$ cat config.mk
export PLATFORM = ihp-sg13g2
export DESIGN_NAME = digit_serial_adder
export DESIGN_NICKNAME = d
export VERILOG_FILES = /design/src/rtl/digit_serial_adder.sv
export SDC_FILE = /design/constraint.sdc
export NUM_CORES = 1
export LEC_CHECK = 0
export ABC_AREA = 1
export BUFFER_PORTS_ARGS = -buffer_cell sg13g2_buf_2
export CORE_UTILIZATION = 45
export CTS_CLUSTER_SIZE = 6
export DETAILED_ROUTE_END_ITERATION = 10
export PLACE_DENSITY = 0.67
export SYNTH_ARGS = -nofsm -noshare
export SYNTH_HDL_FRONTEND = slang
export SYNTH_SLANG_ARGS = --single-unit
$ cat constraint.sdc
create_clock -name clk -period 2.26 [get_ports clk]
set_clock_uncertainty 0.2 [all_clocks]
set_input_delay 0.452 -clock clk [delete_from_list [all_inputs] [get_ports clk]]
set_output_delay 0.452 -clock clk [all_outputs]
set_load 0.005 [all_outputs]
$ cat src/rtl/digit_serial_adder.sv
// digit_serial_adder: multi-cycle adder, DIGIT bits per clock through a
// ripple of full-adder cells, with a registered carry between digits.
// Valid/ready handshake on both sides.
// Optional feature macro: SUB_MODE_EN adds the 'sub' port (A - B - cin).
module digit_serial_adder #(
  parameter int WIDTH = 32,
  parameter int DIGIT = 4
) (
  input  logic             clk,
  input  logic             rst_n,
  input  logic             in_valid,
  output logic             in_ready,
  input  logic [WIDTH-1:0] a,
  input  logic [WIDTH-1:0] b,
  input  logic             cin,
`ifdef SUB_MODE_EN
  input  logic             sub,
`endif
  output logic             out_valid,
  input  logic             out_ready,
  output logic [WIDTH-1:0] sum,
  output logic             cout,
  output logic             ovf
);

  localparam int N  = WIDTH / DIGIT;
  localparam int CW = (N > 1) ? $clog2(N) : 1;

  typedef enum logic [1:0] {IDLE, RUN, DONE} state_t;

  state_t           state_q, state_d;
  logic [WIDTH-1:0] a_q, a_d, b_q, b_d, acc_q, acc_d;
  logic [WIDTH-1:0] sum_q, sum_d, acc_sh;
  logic             carry_q, carry_d, cout_q, cout_d, ovf_q, ovf_d;
  logic [CW-1:0]    cnt_q, cnt_d;
  logic             last;

  // Operand B and initial carry as loaded on accept
  logic [WIDTH-1:0] b_in;
  logic             cin_in;
`ifdef SUB_MODE_EN
  assign b_in   = sub ? ~b : b;
  assign cin_in = sub ? ~cin : cin;
`else
  assign b_in   = b;
  assign cin_in = cin;
`endif

  // Operands shift right each digit, so the current digit is always the low slice
  logic [DIGIT-1:0] da, db, ds;
  logic [DIGIT:0]   c;
  assign da   = a_q[DIGIT-1:0];
  assign db   = b_q[DIGIT-1:0];
  assign c[0] = carry_q;

  for (genvar i = 0; i < DIGIT; i++) begin : g_fa
    assign ds[i]  = da[i] ^ db[i] ^ c[i];
    assign c[i+1] = (da[i] & db[i]) | (c[i] & (da[i] ^ db[i]));
  end

  // New digit enters at the top; after N digits the register holds the full sum
  assign acc_sh = WIDTH'({ds, acc_q} >> DIGIT);
  assign last   = (cnt_q == CW'(N - 1));

  // State register
  always_ff @(posedge clk) begin
    if (!rst_n) state_q <= IDLE;
    else        state_q <= state_d;
  end

  // Next-state logic
  always_comb begin
    state_d = state_q;
    case (state_q)
      IDLE:    if (in_valid)  state_d = RUN;
      RUN:     if (last)      state_d = DONE;
      DONE:    if (out_ready) state_d = IDLE;
      default:                state_d = IDLE;
    endcase
  end

  // Handshake outputs decoded from state
  always_comb begin
    in_ready  = (state_q == IDLE);
    out_valid = (state_q == DONE);
  end

  // Datapath next-state: capture on accept, one digit per RUN edge
  always_comb begin
    a_d     = a_q;
    b_d     = b_q;
    carry_d = carry_q;
    cnt_d   = cnt_q;
    acc_d   = acc_q;
    sum_d   = sum_q;
    cout_d  = cout_q;
    ovf_d   = ovf_q;
    case (state_q)
      IDLE: if (in_valid) begin
        a_d     = a;
        b_d     = b_in;
        carry_d = cin_in;
        cnt_d   = '0;
      end
      RUN: begin
        a_d     = a_q >> DIGIT;
        b_d     = b_q >> DIGIT;
        carry_d = c[DIGIT];
        cnt_d   = cnt_q + CW'(1);
        acc_d   = acc_sh;
        if (last) begin
          sum_d  = acc_sh;
          cout_d = c[DIGIT];
          ovf_d  = c[DIGIT] ^ c[DIGIT-1];
        end
      end
      default: ;
    endcase
  end

  // Datapath registers; reset discards any in-flight operation
  always_ff @(posedge clk) begin
    if (!rst_n) begin
      a_q     <= '0;
      b_q     <= '0;
      acc_q   <= '0;
      carry_q <= 1'b0;
      cnt_q   <= '0;
      sum_q   <= '0;
      cout_q  <= 1'b0;
      ovf_q   <= 1'b0;
    end else begin
      a_q     <= a_d;
      b_q     <= b_d;
      acc_q   <= acc_d;
      carry_q <= carry_d;
      cnt_q   <= cnt_d;
      sum_q   <= sum_d;
      cout_q  <= cout_d;
      ovf_q   <= ovf_d;
    end
  end

  assign sum  = sum_q;
  assign cout = cout_q;
  assign ovf  = ovf_q;

endmodule

==> results of run 1 <==
metal layers:
metal	routed length (um)	GRT usage, %
Metal5	0	0
Metal4	346	0
Metal3	8580	11.6
Metal2	12200	20.7
area by class of cell:
cell class | instances | area (um2)
Clock inverter | 4 | 21.8
Clock buffer | 49 | 1500
Tie cell | 132 | 958
Inverter | 60 | 341
Fill cell | 1286 | 9720
Multi-Input combinational cell | 413 | 3800
Sequential cell | 132 | 6470
Timing Repair Buffer | 182 | 1510
per-stage QoR:
stage / instances / hold WS, ns / worst slack, ns / utilization (%)
3_3_place_gp: 919 / 0.0750 / 0.609 / 53.8
2_1_floorplan: 792 / 0.0667 / 1.01 / -
6_report: 972 / 0.0829 / 0.536 / 60.1
3_5_place_dp: 919 / 0.0792 / 0.532 / 53.8
4_1_cts: 972 / 0.0754 / 0.504 / 60.1
5_1_grt: 972 / 0.0598 / 0.374 / 60.1
state kept, by name (all words and copies together) (netlist names):
name and count:
acc_q 28, ovf 1, b_q 32, cnt_q 3
state_q 2, cout 1, sum 32, carry_q 1
a_q 32
power breakdown:
part	internal, W	switching, W
logic	0.000138	0.000221
registers	0.00333	0.0000568
clock network	0.00210	0.000849
total	0.00556	0.00113
worst min-delay path, stage by stage, from the launching register on:
cell and delay, ns:
dfrbpq_1 0.17, inv_1 0.03, a21oi_1 0.05
placed cells by master, fill, tap and decap left out, types with 3 or more instances in the layout:
master and n:
nor2b_1 57, nor2_1 20, buf_16 16, a21oi_2 10, a22oi_1 8, buf_2 106
o21ai_1 122, buf_1 76, a21oi_1 166, dfrbpq_1 132, buf_8 33, nor2_2 3
inv_1 60, nand2_1 13, xnor2_1 4, nand2_2 4, tiehi 132
how the worst min path moves through the flow:
stage / cells after the start / to
after detailed placement: 2 / sum[14]
after CTS: 3 / b_q[30]
after global placement: 2 / sum[8]
after floorplan: 2 / cnt_q[2]
after global routing: 3 / b_q[29]
final: 2 / sum[7]
logic make-up after synthesis:
group / Yosys count
simple gates: 101
flops: 132
xor+xnor: 6
other cells: 1
compound gates: 306
buf+inv: 115
==> flow_summary.json, run 1 <==
{
  "rsz0062_at_grt": "false",
  "nets": 1039,
  "setup_tns_ns": 0,
  "synth_most_common_cell": "a21oi_1",
  "die_w_um": 193,
  "place_congestion": 0.531,
  "drv_fanout": 1,
  "htreeDepth": 5,
  "crit_path_frequent_cell": "buf_1",
  "synth_simple_gate_area_share_pct": 7.81,
  "vias": 5179,
  "cp_data_required_time_ns": 2.30,
  "final_area_um2": 14600,
  "powerDensity_nw_per_um2": 458,
  "path_clk_slew_ns": 0.02,
  "synth_cell_types": 23,
  "cts.path.max_buffers": 3,
  "overflow": 0,
  "finalPower_w": 0.00669,
  "min-delay-start": "sum[7]",
  "antenna_left": 0,
  "ys_seq_elements": 132,
  "viasPerCell": 5.33,
  "nWellTaps": 0,
  "cap_violations": 0,
  "synthFlopType": "dfrbpq_1",
  "clock-sinks": 132,
  "pin_count": 105,
  "core_region_area_um2": 24300,
  "hold_buffers": 0,
  "dpl_cell_area_um2": 13100,
  "arrival_ns": 1.77,
  "io_buffers": 104,
  "crit_chain": "inv_2, nor2_2, buf_1, buf_1, buf_1, buf_1, nor2b_1, a21oi_1, a21oi_1",
  "fin_crit_sh_pct": 76.3,
  "worstMarginPinSlew_ns": 0.369,
  "relSlewSlack_pct": 85.3,
  "drive_gt1_share_pct": 18.1,
  "drcViolationCount": 0,
  "yosysWarnings": 1,
  "r2r_start": "state_q[0]",
  "cts.repair.resized": 0,
  "cp_slowest_stage_delay_ns": 0.24,
  "clk_latency_ns": 0.37,
  "area_growth_pct": 30.7,
  "synth_top_area_cell": "dfrbpq_1",
  "min_path_type": "register to register",
  "grt_pass1_vias": 5371,
  "r2r_end": "a_q[19]",
  "root_buffer": "buf_8",
  "max_freq_mhz": 580,
  "crit_end": "a_q[19]",
  "r2r_slack_ns": 0.54,
  "syn_avg_cell_area_um2": 16.9,
  "critical_path_cell_count": 9,
  "die_h_um": 193,
  "status": "finished with violations",
  "synth_comb_area_leader": "compound AO/OA/AOI/OAI gates",
  "cp_num_buf_inv": 5,
  "setup_violations": 0,
  "path_delay_family": "buffers and inverters",
  "final.min_clock_period_ns": 1.72,
  "synth_area_um2": 11200,
  "yosysSeqAreaShare_pct": 57.9,
  "grt_pass1_wl_um": 33800,
  "path_class": "register to register",
  "grt_max_degree": 17,
  "drt-total-wl_um": 21100,
  "end_kind": "register",
  "synth_area_leaders": "dfrbpq_1 (58%), a21oi_1 (13%), o21ai_1 (9.9%), nor2b_1 (4.6%), inv_1 (2.7%)",
  "gr-usage-all-layers_pct": 7.84,
  "num_rows": 41,
  "cts_setup_buffers": 0,
  "reg2regPathDepth": 9,
  "worst-path-max-fanout": 8,
  "synth_top_area_share_pct": 57.9,
  "ir_worst_vdd_v": 0.00609,
  "drv_slew": 0,
  "muxShareOfSynthArea_pct": 0,
  "worst_path_max_delay_cell": "buf_1",
  "antennaDiodeCount": 0,
  "worstSetupStartpointType": "register",
  "violations": "max-fanout violations",
  "first_pass_iters": 4,
  "die-area_um2": 37100,
  "synth_cells": 661,
  "synthXorXnorAreaFrac_pct": 0.779,
  "critPathLaunch": "state_q[0]",
  "leakagePower_nw": 701,
  "hold_viol": 0,
  "detail_route.wl_per_cell_um": 21.7,
  "synth-compound-area-share_pct": 25.5,
  "drt_iter0_drc": 225,
  "antenna_found_initial": 0,
  "cts_buffers": 49,
  "yosys-top-cells-count": "a21oi_1 (166), dfrbpq_1 (132), o21ai_1 (122), nor2b_1 (57), inv_1 (56)",
  "tritoncts": "done",
  "hpwl_um": 16200,
  "initial_utilization_pct": 45.9
}
Power figures use the tool's default switching activity.
==> inputs of run 2 (changes only) <==
- clock period: 2.26 -> 1.65 ns (I/O delays scaled with it)
==> run 2 against run 1 <==
The flow still finishes with violations (max-fanout violations). Cell count rose by 3.0%. Flip-flop and latch count did not move. First-iteration DRC count rose by 2.7%.
==> flow_summary.json, run 2 (same netlist as run 1, synthesis figures left out) <==
{
  "final_common_cell": "a21oi_1",
  "max_freq_mhz": 666,
  "drv_slew": 0,
  "core_region_area_um2": 24300,
  "grt_pass1_wl_um": 33900,
  "relSlewSlack_pct": 91.3,
  "antenna_found_initial": 0,
  "num_rows": 41,
  "violations": "max-fanout violations",
  "status": "finished with violations",
  "detail_route.wl_per_cell_um": 21.3,
  "setup_tns_ns": 0,
  "setup_violations": 0,
  "holdPathStages": 4,
  "ir_worst_vdd_v": 0.00933,
  "antennaDiodeCount": 0,
  "hold_viol": 0,
  "antenna_left": 0,
  "final.min_clock_period_ns": 1.50,
  "die_w_um": 193,
  "drcViolationCount": 0,
  "io_buffers": 104,
  "drt_iter0_drc": 231,
  "hpwl_um": 16300,
  "clock-sinks": 132,
  "end_kind": "register",
  "nWellTaps": 0,
  "drt-total-wl_um": 21300,
  "drv_fanout": 1,
  "finalPower_w": 0.00919,
  "reg2regPathDepth": 8,
  "root_buffer": "buf_8",
  "powerDensity_nw_per_um2": 615,
  "cts.path.max_buffers": 3,
  "worstSetupStartpointType": "register",
  "cts_buffers": 49,
  "grt_max_degree": 17,
  "tritoncts": "done",
  "cts.repair.resized": 0,
  "fin_crit_sh_pct": 91.0,
  "arrival_ns": 1.53,
  "min_path_type": "input port to register",
  "leakagePower_nw": 683,
  "overflow": 0,
  "worstMarginPinSlew_ns": 0.218,
  "place_congestion": 0.524,
  "timing.hold.ws_ns": 0.0101,
  "nets": 1068,
  "cp_data_required_time_ns": 1.68,
  "vias": 5220,
  "htreeDepth": 5,
  "rsz0062_at_grt": "false",
  "grt_pass1_vias": 5438,
  "die_h_um": 193,
  "first_pass_iters": 4,
  "area_growth_pct": 33.7,
  "die-area_um2": 37100,
  "worst-path-max-fanout": 8,
  "path_class": "register to register",
  "cap_violations": 0,
  "gr-usage-all-layers_pct": 7.89,
  "viasPerCell": 5.21,
  "initial_utilization_pct": 45.9,
  "path_clk_slew_ns": 0.02,
  "drive_gt1_share_pct": 18.2,
  "mostFrequentLayoutCells": "a21oi_1 (166), dfrbpq_1 (132), tiehi (132), o21ai_1 (122), buf_2 (111)",
  "pin_count": 105,
  "clk_latency_ns": 0.37
}
==> run 2: cell types whose count changed in the layout (fill, tap and decap cells not counted) <==
cell	change
buf_1	+12
buf_4	+1
dlygate4sd3_1	+11
buf_2	+5
==> run 2: path summary, 6_finish.rpt <==
path / from / endpoint / slack (ns)
max: state_q[0] / a_q[7] / 0.15
max reg2reg: state_q[0] / a_q[7] / 0.15
min: b[11] / b_q[11] / 0.01
min reg2reg: sum[8] / sum[8] / 0.08
==> run 2: metal layers <==
metal | vias to the layer above | track usage (%) | routed length (um)
Metal5 | - | 0 | 0
Metal4 | 0 | 0 | 208
Metal3 | 51 | 11.6 | 8710
Metal2 | 2272 | 20.9 | 12400
Metal1 | 2897 | - | -
==> run 2: layout make-up <==
cell class | instances | area (um2)
inverters | 60 | 341
multi-input cells | 413 | 3800
clock inverters | 4 | 21.8
repair buffers | 211 | 1840
clock buffers | 49 | 1500
flip-flops and latches | 132 | 6470
fillers | 1284 | 9390
tie cells | 132 | 958
==> run 2: what timing repair did <==
| action | 4_1_cts | 5_1_grt |
|---|---|---|
| hold endpoints to repair | 11 | 0 |
| setup buffers | 0 | 2 |
| endpoints found under the setup margin | 0 | 1 |
| hold buffers | 11 | 0 |
==> run 2: stage by stage <==
step	utilization, %	instances	cell area [um2]	worst slack (ns)
floorplan	-	792	12100	0.525
global placement	54.3	933	13200	0.203
detailed placement	54.3	935	13200	0.131
CTS	61.3	999	14900	0.122
global route	61.4	1001	14900	0.00372
finish	61.4	1001	14900	0.149
==> run 2: report_power, final <==
group	internal [W]	switching [W]
clock	0.00288	0.00116
combinational	0.000212	0.000306
sequential	0.00455	0.0000790
total	0.00764	0.00155
==> run 2: worst max-delay path, stage by stage, from the launching register on <==
cell and delay, ns:
dfrbpq_1 0.21, inv_2 0.05, nor2_2 0.15, buf_1 0.18, buf_1 0.15, buf_1 0.18, nor2b_1 0.06, a21oi_1 0.10
a21oi_1 0.10
==> inputs of run 3 (changes only) <==
- MAX_ROUTING_LAYER: default -> Metal4
- clock period: 1.65 -> 1.6 ns (I/O delays scaled with it)
==> run 3 against run 2 <==
The run still ends with max-fanout violations unresolved. Cell count up 0.60%. Wire length down 2.3%. Sequential power up 3%. Total power up 3.3%. Maximum frequency up 2.6%. Worst setup slack worse by 0.012 ns. Combinational power up 6.8%. Count of clock-buffer cells in the layout unchanged. Clock power up 3%. First-iteration DRC count down 3.9%. Flip-flop and latch count unchanged. Critical path type unchanged. Highest routed layer unchanged.
==> flow_summary.json, run 3 (same netlist as run 1, synthesis figures left out) <==
{
  "status": "finished with violations",
  "detail_route.wl_per_cell_um": 20.7,
  "root_buffer": "buf_8",
  "cap_violations": 0,
  "hpwl_um": 15900,
  "area_growth_pct": 35.3,
  "overflow": 0,
  "first_pass_iters": 5,
  "hold_viol": 0,
  "drv_fanout": 1,
  "finalWorstSetupSlack_ns": 0.137,
  "io_buffers": 104,
  "grt_pass1_wl_um": 33400,
  "end_kind": "register",
  "drive_gt1_share_pct": 19.2,
  "worst-path-max-fanout": 7,
  "clock-sinks": 132,
  "htreeDepth": 5,
  "die-area_um2": 37100,
  "relSlewSlack_pct": 91.8,
  "p_sw_w": 0.00159,
  "multi_input_area_um2": 3800,
  "final_common_cell": "a21oi_1",
  "grt_pass1_vias": 5486,
  "path_class": "register to register",
  "setup_violations": 0,
  "fin_crit_sh_pct": 91.4,
  "leakagePower_nw": 676,
  "pwr-share-seq_pct": 50.3,
  "nets": 1074,
  "antennaDiodeCount": 0,
  "metal2_usage_pct": 20.2,
  "num_rows": 41,
  "path_clk_slew_ns": 0.02,
  "clk_latency_ns": 0.37,
  "fill_cells": 1258,
  "min_path_type": "input port to register",
  "power_frac_comb_pct": 5.8,
  "violations": "max-fanout violations",
  "grt_util_metal3_pct": 11.5,
  "timing.hold.ws_ns": 0.0152,
  "drt_iter0_drc": 222,
  "drv_slew": 0,
  "worstSetupStartpointType": "register",
  "antenna_left": 0,
  "ir_worst_vdd_v": 0.00986,
  "mostFrequentLayoutCells": "a21oi_1 (166), dfrbpq_1 (132), tiehi (132), o21ai_1 (122), buf_2 (119)",
  "nWellTaps": 0,
  "place_congestion": 0.648,
  "p_int_w": 0.00790,
  "rsz0062_at_grt": "false",
  "worstMarginPinSlew_ns": 0.204,
  "pre_cts_ws_ns": 0.133,
  "die_h_um": 193,
  "setup_tns_ns": 0,
  "cts_setup_buffers": 0,
  "busiest_layer": "Metal2",
  "tritoncts": "done",
  "pin_count": 105,
  "final.min_clock_period_ns": 1.46,
  "grt_max_degree": 17,
  "gr-usage-all-layers_pct": 10.7,
  "antenna_found_initial": 0,
  "max_freq_mhz": 684,
  "core_region_area_um2": 24300,
  "arrival_ns": 1.50,
  "viasPerCell": 5.21,
  "vias": 5245,
  "cp_data_required_time_ns": 1.63,
  "initial_utilization_pct": 45.9,
  "drcViolationCount": 0,
  "drt-total-wl_um": 20800,
  "dp.cells": 934,
  "die_w_um": 193,
  "powerDensity_nw_per_um2": 628,
  "cts.path.max_buffers": 3,
  "cts_buffers": 49,
  "p_clk_share_pct": 43.9,
  "seq_area_um2": 6470,
  "grtUsagemetal4_pct": 0.108,
  "swShare_pct": 16.8,
  "stdcell_count": 1007
}
run 3: cell types whose count changed in the layout (fill, tap and decap cells not counted), sizes merged:
cell,before,now
buf,249,246
dlygate4sd3,11,20
run 3: cell type report:
cell class                      count  share of cell area [%]
Sequential cell                   132                    42.8
Multi-Input combinational cell    413                    25.2
Timing Repair Buffer              217                    13.4
Clock buffer                       49                    9.95
Tie cell                          132                    6.34
Inverter                           60                    2.26
Clock inverter                      4                   0.144
run 3: metrics by stage:
step	area, um2	util [%]	power [W]
3_3_place_gp	13300	54.5	0.00530
5_1_grt	15100	62.1	0.00979
3_5_place_dp	13300	54.5	0.00532
6_report	15100	62.1	0.00949
4_1_cts	15100	62.0	0.00954
2_1_floorplan	12100	-	0.00514
run 3: worst max-delay path, stage by stage (launching register included):
cell	delay [ns]
dfrbpq_1	0.21
inv_2	0.05
nor2_2	0.15
buf_1	0.18
buf_1	0.16
buf_1	0.16
nor2b_1	0.06
a21oi_1	0.09
a21oi_1	0.08
run 3: power by group through the flow:
stage | combinational, W | sequential, W | clock, W
after floorplan | 0.000363 | 0.00478 | 0
after global placement | 0.000497 | 0.00481 | 0
after detailed placement | 0.000509 | 0.00481 | 0
after CTS | 0.000541 | 0.00478 | 0.00422
after global routing | 0.000624 | 0.00479 | 0.00438
final | 0.000552 | 0.00478 | 0.00416
run 3: final timing paths:
check,from,endpoint,slack [ns],depth (start not counted)
hold reg to reg,sum[17],sum[17],0.08,2
setup reg to reg,state_q[0],b_q[13],0.14,8
setup / recovery,state_q[0],b_q[13],0.14,8
hold / removal,b[10],b_q[10],0.02,4
run 3: metal layers:
metal   routed length (um)  up-vias
Metal1                   -     2898
Metal2               12000     2274
Metal3                8510       73
Metal4                 326        0
Metal5                   0        -
run 3: repair_timing:
| item | in CTS | in global routing |
|---|---|---|
| endpoints found under the setup margin | 0 | 3 |
| hold buffers | 18 | 2 |
| hold endpoints to repair | 19 | 2 |
| resized for setup | 0 | 3 |
